File: config.mk
export PLATFORM = ihp-sg13g2
export DESIGN_NAME = mem_req_arbiter
export DESIGN_NICKNAME = d
export VERILOG_FILES = /design/src/rtl/mem_req_arbiter.sv
export SDC_FILE = /design/constraint.sdc
export NUM_CORES = 1
export LEC_CHECK = 0
export BUFFER_PORTS_ARGS = -buffer_cell sg13g2_buf_2
export CELL_PAD_IN_SITES_DETAIL_PLACEMENT = 1
export CELL_PAD_IN_SITES_GLOBAL_PLACEMENT = 1
export CORE_MARGIN = 18
export CORE_UTILIZATION = 36
export DETAILED_ROUTE_END_ITERATION = 10
export PLACE_DENSITY = 0.87
export SLEW_MARGIN = 20
export SYNTH_ARGS = -nofsm -noshare
export SYNTH_HDL_FRONTEND = slang
export SYNTH_SLANG_ARGS = --single-unit
export TNS_END_PERCENT = 20
File: constraint.sdc
create_clock -name clk -period 3.05 [get_ports clk]
set_input_delay 0.61 -clock clk [delete_from_list [all_inputs] [get_ports clk]]
set_output_delay 0.61 -clock clk [all_outputs]
set_load 0.05 [all_outputs]
File: src/rtl/mem_req_arbiter.sv
// N-way round-robin arbiter merging L1 request streams onto one memory port, one transaction in flight.
// Optional per-requester grant counters are compiled in when MEM_ARB_PERF_EN is defined.
module mem_req_arbiter #(
    parameter int N_REQ = 2,
    parameter int XLEN  = 32
) (
    input  logic                  clk,
    input  logic                  reset,
    input  logic [N_REQ-1:0]      req_valid,
    output logic [N_REQ-1:0]      req_ready,
    input  logic [N_REQ-1:0]      req_write,
    input  logic [N_REQ*XLEN-1:0] req_addr,
    input  logic [N_REQ*XLEN-1:0] req_wdata,
    output logic [N_REQ-1:0]      rsp_valid,
    output logic [XLEN-1:0]       rsp_rdata,
    output logic                  mem_req_valid,
    input  logic                  mem_req_ready,
    output logic                  mem_req_write,
    output logic [XLEN-1:0]       mem_req_addr,
    output logic [XLEN-1:0]       mem_req_wdata,
    input  logic                  mem_rsp_valid,
    input  logic [XLEN-1:0]       mem_rsp_rdata
`ifdef MEM_ARB_PERF_EN
    ,
    output logic [N_REQ*32-1:0]   grant_count
`endif
);

    localparam int GW = (N_REQ > 1) ? $clog2(N_REQ) : 1;

    typedef enum logic [1:0] {
        IDLE  = 2'd0,
        ISSUE = 2'd1,
        WAIT  = 2'd2
    } state_t;

    state_t          state_reg;
    state_t          state_next;
    // Doubles as the in-flight grant index: the winner is always the last grant.
    logic [GW-1:0]   last_grant_reg;
    logic            issue_write_reg;
    logic [XLEN-1:0] issue_addr_reg;
    logic [XLEN-1:0] issue_wdata_reg;

    logic            win_found;
    logic [GW-1:0]   win_idx;

    always_comb begin
        win_found = 1'b0;
        win_idx   = '0;
        for (int k = 1; k <= N_REQ; k++) begin
            if (!win_found && req_valid[(int'(last_grant_reg) + k) % N_REQ]) begin
                win_found = 1'b1;
                win_idx   = GW'((int'(last_grant_reg) + k) % N_REQ);
            end
        end
    end

    always_comb begin
        state_next = state_reg;
        case (state_reg)
            IDLE:    if (win_found)     state_next = ISSUE;
            ISSUE:   if (mem_req_ready) state_next = WAIT;
            WAIT:    if (mem_rsp_valid) state_next = IDLE;
            default:                    state_next = IDLE;
        endcase
    end

    always_ff @(posedge clk or posedge reset) begin
        if (reset) begin
            state_reg       <= IDLE;
            last_grant_reg  <= GW'(N_REQ - 1);
            issue_write_reg <= 1'b0;
            issue_addr_reg  <= '0;
            issue_wdata_reg <= '0;
        end else begin
            state_reg <= state_next;
            if (state_reg == IDLE && win_found) begin
                last_grant_reg  <= win_idx;
                issue_write_reg <= req_write[win_idx];
                issue_addr_reg  <= req_addr[int'(win_idx)*XLEN +: XLEN];
                issue_wdata_reg <= req_wdata[int'(win_idx)*XLEN +: XLEN];
            end
        end
    end

    assign mem_req_valid = (state_reg == ISSUE);
    assign mem_req_write = issue_write_reg;
    assign mem_req_addr  = issue_addr_reg;
    assign mem_req_wdata = issue_wdata_reg;
    assign rsp_rdata     = mem_rsp_rdata;

    // Accept strobe only in IDLE; response strobe only in WAIT, so stray responses elsewhere vanish.
    for (genvar gi = 0; gi < N_REQ; gi++) begin : gen_ch
        assign req_ready[gi] = (state_reg == IDLE) && win_found && (win_idx == GW'(gi));
        assign rsp_valid[gi] = (state_reg == WAIT) && mem_rsp_valid && (last_grant_reg == GW'(gi));
    end

`ifdef MEM_ARB_PERF_EN
    for (genvar gi = 0; gi < N_REQ; gi++) begin : gen_perf
        logic [31:0] cnt_reg;
        always_ff @(posedge clk or posedge reset) begin
            if (reset) begin
                cnt_reg <= '0;
            end else if (req_ready[gi] && cnt_reg != 32'hFFFF_FFFF) begin
                cnt_reg <= cnt_reg + 32'd1;
            end
        end
        assign grant_count[gi*32 +: 32] = cnt_reg;
    end
`endif

endmodule

==> results.py, run 1 <==
metrics = {
    "clock_tree": {
        "cts.sinks": 68,
        "clk_pin_slew_worst_paths_ns": 0.03,
        "cts-root-to-sink-buffers": 2,
        "cts_hold_buf": 0,
        "cts_tree": "built",
        "cts.htree.levels": 4,
        "post_cts_resize_count": 0,
        "cts_root_buffer": "sg13g2_buf_8",
        "cts_made_buffers": 17,
        "insertion_delay_ns": 0.30,
        "cts_post_setup_buffers_inserted": 0,
    },
    "final_layout": {
        "nNetsFinal": 899,
        "flow.area_growth_from_synthesis_pct": 34.0,
        "fillerInstances": 1447,
        "final_common_cell": "sg13g2_buf_2",
        "finish.utilization": 0.499,
        "drive_gt1_frac": 0.305,
        "num_antenna_cells": 0,
        "multiInputGateArea_um2": 2990,
        "most-common-layout-cells": "sg13g2_buf_2, sg13g2_buf_1, sg13g2_inv_1",
        "sequential_cell_area_um2": 3330,
    },
    "global_routing": {
        "grt_pass1_vias": 4892,
        "global_route_wire_length_before_repair_mm": 36.7,
        "grt_remaining_overflow": 0,
        "maximum_number_of_pins_on_one_net_before_global_route_repair": 17,
        "number_of_antenna_violations_at_the_first_check_in_global_routing": 0,
        "grt_use_total": 0.0988,
    },
    "worst_setup_path": {
        "crit_chain": "buf_2 -> nand2b_1 -> nand2_1 -> nor2b_1 -> buf_2",
        "critical_path_rt_ns": 2.44,
        "worstSetupEndpointType": "primary output",
        "critPathLaunchType": "input port",
        "cp_max_fo": 8,
        "arrival_ns": 1.31,
        "max_stage_delay_ns": 0.19,
        "path_class": "in -> out",
        "critical_path.slowest_cell": "sg13g2_nand2b_1",
        "critical_path.most_common_cell": "sg13g2_buf_2",
        "reg2reg_setup_slack_ns": 1.43,
    },
    "yosys": {
        "synth_area_um2": 7500,
        "postSynthAreaPerCell_um2": 14.9,
        "synth_compound_area_frac": 0.301,
        "synth.net_count": 673,
        "largest_family_of_logic_cells_by_synthesized_area": "compound AO/OA/AOI/OAI gates",
        "ys_seq_area_frac": 0.444,
        "post_synth_num_cell_types": 19,
        "synthesis.instances": 505,
        "synth_xor_xnor_area_share": 0,
        "simple_gate_portion_of_the_synthesized_area": 0.0943,
        "synth_warnings": 1,
        "ys_seq_elements": 68,
        "yosys-mux-area-fraction": 0.00242,
    },
    "detailed_routing": {
        "vias_per_cell": 6.26,
        "detailroute.via_count": 4642,
        "final_antenna_net_count": 0,
        "first_iter_violations": 326,
        "drt-total-wl_mm": 24.5,
        "detail_route.first_pass.iterations": 5,
        "avgRoutedWirePerCell_um": 33.0,
        "post-route-drc-count": 0,
    },
    "die": {
        "num_io_pins": 270,
        "floorplan.initialDensity": 0.373,
        "die_height_um": 180,
        "placement_rows": 37,
        "dieWidth_um": 180,
        "n_tap_cell": 0,
        "die_area_um2": 32500,
        "standard_cell_core_area_um2": 20100,
    },
    "timing": {
        "slew_viol_final": 0,
        "setup_viol_count_final": 0,
        "worst_hold_slack_ns": 0.298,
        "fin_tns_setup_ns": 0,
        "fanout_violations": 1,
        "max-slew-margin-rel": 0.855,
        "post-route-period-util": 0.629,
        "tightest_slew_ns": 0.364,
        "timing.clock.skew_ns": 0.0115,
        "final-hold-violation-count": 0,
        "achievable-frequency_mhz": 521,
        "timing.final.crit_period_ns": 1.92,
        "unrepaired_setup_endpoints_after_global_routing": "no",
    },
    "run": {
        "max-cap-violations": 0,
    },
    "pwr": {
        "power.static_leakage_nw": 622,
        "power_density_nw_per_um2": 513,
        "totalPowerFinal_mw": 5.16,
        "worst_ir_drop_vdd_mv": 4.32,
    },
    "placement": {
        "hpwl_mm": 20.5,
        "buffer_ports.inserted": 205,
        "globalplace.congestion": 0.591,
    },
    "worst_hold_path": {
        "hold_path.class": "reg -> reg",
    },
    "run_status": {
        "violations_in_the_final_reports": "fanout limit",
        "status": "complete, but fails checks",
    },
}
==> kinds of logic after synthesis <==
kind of cell | Yosys count
buffers and inverters | 160
DFF | 68
muxes | 1
and+or+nand+nor | 79
AOI/OAI and AO/OA | 197
==> critical path: cells and delay by family <==
kind | cells | cell delay (ns)
AND/OR/NAND/NOR | 3 | 0.46
buffers and inverters | 2 | 0.22
==> per-layer routing <==
layer   GRT usage  routed length (um)
Metal5          0                  22
Metal2      0.252               13000
Metal4    0.00424                 858
Metal3      0.151               10700
==> report_power, final <==
group          switching [mW]  total [mW]  internal, mW
combinational            1.46        2.06         0.606
sequential              0.163        1.97          1.81
clock                   0.327        1.12         0.796
total                    1.95        5.16          3.21
==> cell usage after synthesis (all sizes together) <==
| cell type | instances | area [um2] |
|---|---|---|
| o21ai | 66 | 599 |
| buf | 91 | 807 |
| a22oi | 65 | 705 |
| and2 | 65 | 590 |
| a21o | 1 | 12.7 |
| nand2 | 4 | 29.0 |
| inv | 69 | 377 |
| nor2b | 3 | 27.2 |
| or2 | 1 | 9.07 |
| a221oi | 65 | 943 |
| nand2b | 3 | 27.2 |
| nor2 | 1 | 7.26 |
| dfrbpq | 68 | 3330 |
| nor3 | 2 | 18.1 |
| mux2 | 1 | 18.1 |
==> per-stage QoR <==
stage	cell area [um2]	instances	setup WS, ns
after floorplan	7500	505	1.04
after global placement	9240	712	1.08
after detailed placement	9240	712	0.899
after CTS	10100	741	1.12
after global routing	10100	741	1.02
final	10100	741	1.13
==> cell type report <==
cell class | instances | area share
multi-input combinational | 277 | 0.297
clock buffer | 17 | 0.0745
timing repair buffer | 298 | 0.253
clock inverter | 12 | 0.00649
inverter | 69 | 0.0375
sequential | 68 | 0.331
==> worst paths after layout <==
kind | startpoint | end | cells after the start
setup / recovery | req_valid[0] | req_ready[0] | 5
setup reg to reg | state_reg[0]$_DFFE_PP0P_ | mem_req_wdata[19]$_DFFE_PP0P_ | 7
min in group asynchronous | reset | mem_req_wdata[31]$_DFFE_PP0P_ | 2
max in group asynchronous | reset | mem_req_addr[0]$_DFFE_PP0P_ | 5
hold reg to reg | mem_req_addr[2]$_DFFE_PP0P_ | mem_req_addr[2]$_DFFE_PP0P_ | 2
hold / removal | mem_req_addr[2]$_DFFE_PP0P_ | mem_req_addr[2]$_DFFE_PP0P_ | 2
No activity file was read; power rests on OpenSTA's default activity.
==> inputs of run 2 (changes only) <==
Settings changed: CORE_UTILIZATION 36 to 34, PLACE_DENSITY 0.87 to 0.83.
Clock period 3.05 ns to 1.8 ns, I/O delays scaled along.
==> run 2 against run 1 <==
Net effect: clock-buffer cell count stayed put; via count is 0.52% higher; final area is 0.18% higher; hold slack worse by 0.060 ns; the run still ends with fanout limit unresolved; clock skew is 0.0093 ns lower; critical path depth is 1 lower; worst setup slack worse by 0.91 ns; sequential power is 70% higher.
==> results.py, run 2 (synthesis gave the netlist of run 1 again) <==
metrics = {
    "die": {
        "num_io_pins": 270,
        "dieWidth_um": 185,
        "standard_cell_core_area_um2": 21900,
        "die_height_um": 185,
        "n_tap_cell": 0,
        "die_area_um2": 34100,
        "floorplan.initialDensity": 0.343,
        "placement_rows": 39,
    },
    "timing": {
        "final-hold-violation-count": 0,
        "fin_tns_setup_ns": 0,
        "fanout_violations": 1,
        "achievable-frequency_mhz": 634,
        "max-slew-margin-rel": 0.902,
        "post-route-period-util": 0.877,
        "setup_viol_count_final": 0,
        "timing.clock.skew_ns": 0.00222,
        "tightest_slew_ns": 0.246,
        "slew_viol_final": 0,
        "unrepaired_setup_endpoints_after_global_routing": "no",
        "timing.final.crit_period_ns": 1.58,
    },
    "pwr": {
        "cellInternalPower_mw": 5.44,
        "net-switching-power_mw": 3.29,
        "power_frac_comb": 0.398,
        "power.switching_fraction": 0.377,
        "worst_ir_drop_vdd_mv": 5.05,
        "power.static_leakage_nw": 731,
        "p_clk_frac": 0.218,
        "sequentialPowerShare": 0.383,
        "power_density_nw_per_um2": 867,
    },
    "detailed_routing": {
        "avgRoutedWirePerCell_um": 32.7,
        "drt-total-wl_mm": 24.3,
        "detailroute.via_count": 4666,
        "vias_per_cell": 6.29,
        "post-route-drc-count": 0,
        "detail_route.first_pass.iterations": 4,
        "first_iter_violations": 311,
        "final_antenna_net_count": 0,
    },
    "final_layout": {
        "final_common_cell": "sg13g2_buf_2",
        "drive_gt1_frac": 0.306,
        "fillerInstances": 1584,
        "sequential_cell_area_um2": 3330,
        "flow.area_growth_from_synthesis_pct": 34.3,
        "multiInputGateArea_um2": 2990,
        "num_antenna_cells": 0,
        "finalNonFillerCells": 742,
        "nNetsFinal": 900,
        "most-common-layout-cells": "sg13g2_buf_2, sg13g2_buf_1, sg13g2_inv_1",
    },
    "clock_tree": {
        "cts_made_buffers": 17,
        "clk_pin_slew_worst_paths_ns": 0.03,
        "cts_hold_buf": 0,
        "cts-root-to-sink-buffers": 2,
        "insertion_delay_ns": 0.29,
        "cts.htree.levels": 4,
        "cts_root_buffer": "sg13g2_buf_8",
        "cts.sinks": 68,
        "post_cts_resize_count": 0,
        "cts_tree": "built",
        "cts_post_setup_buffers_inserted": 0,
    },
    "worst_setup_path": {
        "path_class": "reg -> out",
        "cp_max_fo": 8,
        "arrival_ns": 1.22,
        "critPathLaunchType": "flop",
        "worstSetupEndpointType": "primary output",
        "critical_path_rt_ns": 1.44,
    },
    "worst_hold_path": {
        "hold_path.class": "in -> reg",
    },
    "placement": {
        "hpwl_mm": 20.0,
        "placed_cells": 713,
        "globalplace.congestion": 0.573,
        "buffer_ports.inserted": 205,
    },
    "global_routing": {
        "grt_use_total": 0.0939,
        "maximum_number_of_pins_on_one_net_before_global_route_repair": 17,
        "grt_remaining_overflow": 0,
        "global_route_wire_length_before_repair_mm": 36.6,
        "grt_pass1_vias": 5101,
        "number_of_antenna_violations_at_the_first_check_in_global_routing": 0,
    },
    "run_status": {
        "status": "complete, but fails checks",
        "violations_in_the_final_reports": "fanout limit",
    },
    "run": {
        "max-cap-violations": 0,
    },
}
## run 2: cell types whose count changed in the layout (fill, tap and decap cells not counted), sizes merged
cell	previous run	this run
buf	315	316
## run 2: critical path, stage by stage, from the launching register on
cell             delay, ns
sg13g2_dfrbpq_1       0.21
sg13g2_or2_1          0.18
sg13g2_a21o_1         0.23
sg13g2_nor2_1         0.13
sg13g2_buf_2          0.18
## run 2: power groups by stage
stage               registers (mW)  logic (mW)  clock network (mW)
floorplan                     4.44        1.36                   0
global placement              3.35        3.38                   0
detailed placement            3.37        3.48                   0
CTS                           3.36        3.49                1.93
global route                  3.41        3.75                2.00
finish                        3.35        3.48                1.90
## run 2: worst paths after layout
kind / cells after the start / slack [ns] / start / end
max: 4 / 0.22 / state_reg[0]$_DFFE_PP0P_ / req_ready[1]
min: 2 / 0.24 / mem_rsp_valid / state_reg[1]$_DFFE_PP0P_
max reg2reg: 6 / 0.47 / last_grant_reg$_DFFE_PP1P_ / mem_req_wdata[15]$_DFFE_PP0P_
min reg2reg: 2 / 0.30 / mem_req_wdata[5]$_DFFE_PP0P_ / mem_req_wdata[5]$_DFFE_PP0P_
max in group asynchronous: 4 / 0.99 / reset / mem_req_write$_DFFE_PP0P_
min in group asynchronous: 3 / 0.51 / reset / mem_req_addr[23]$_DFFE_PP0P_
## run 2: final cells by class
class	count	share of cell area
sequential	68	0.331
inverter	69	0.0375
clock buffer	17	0.0744
clock inverter	12	0.00648
multi-input combinational	277	0.297
timing repair buffer	299	0.254
## run 2: routing by layer
| metal | global-route usage | routed length [um] |
|---|---|---|
| Metal3 | 0.151 | 11100 |
| Metal4 | 0.00489 | 1100 |
| Metal2 | 0.228 | 12100 |
| Metal5 | 0 | 0 |
## run 2: stage by stage
step | power (mW) | area (um2) | utilization | setup WS (ns) | hold WS (ns)
floorplan | 5.79 | 7500 | - | 0.0445 | 0.295
global placement | 6.73 | 9260 | 0.424 | 0.400 | 0.284
detailed placement | 6.85 | 9260 | 0.424 | 0.314 | 0.291
CTS | 8.79 | 10100 | 0.461 | 0.206 | 0.227
global route | 9.15 | 10100 | 0.461 | 0.134 | 0.231
finish | 8.73 | 10100 | 0.461 | 0.222 | 0.238
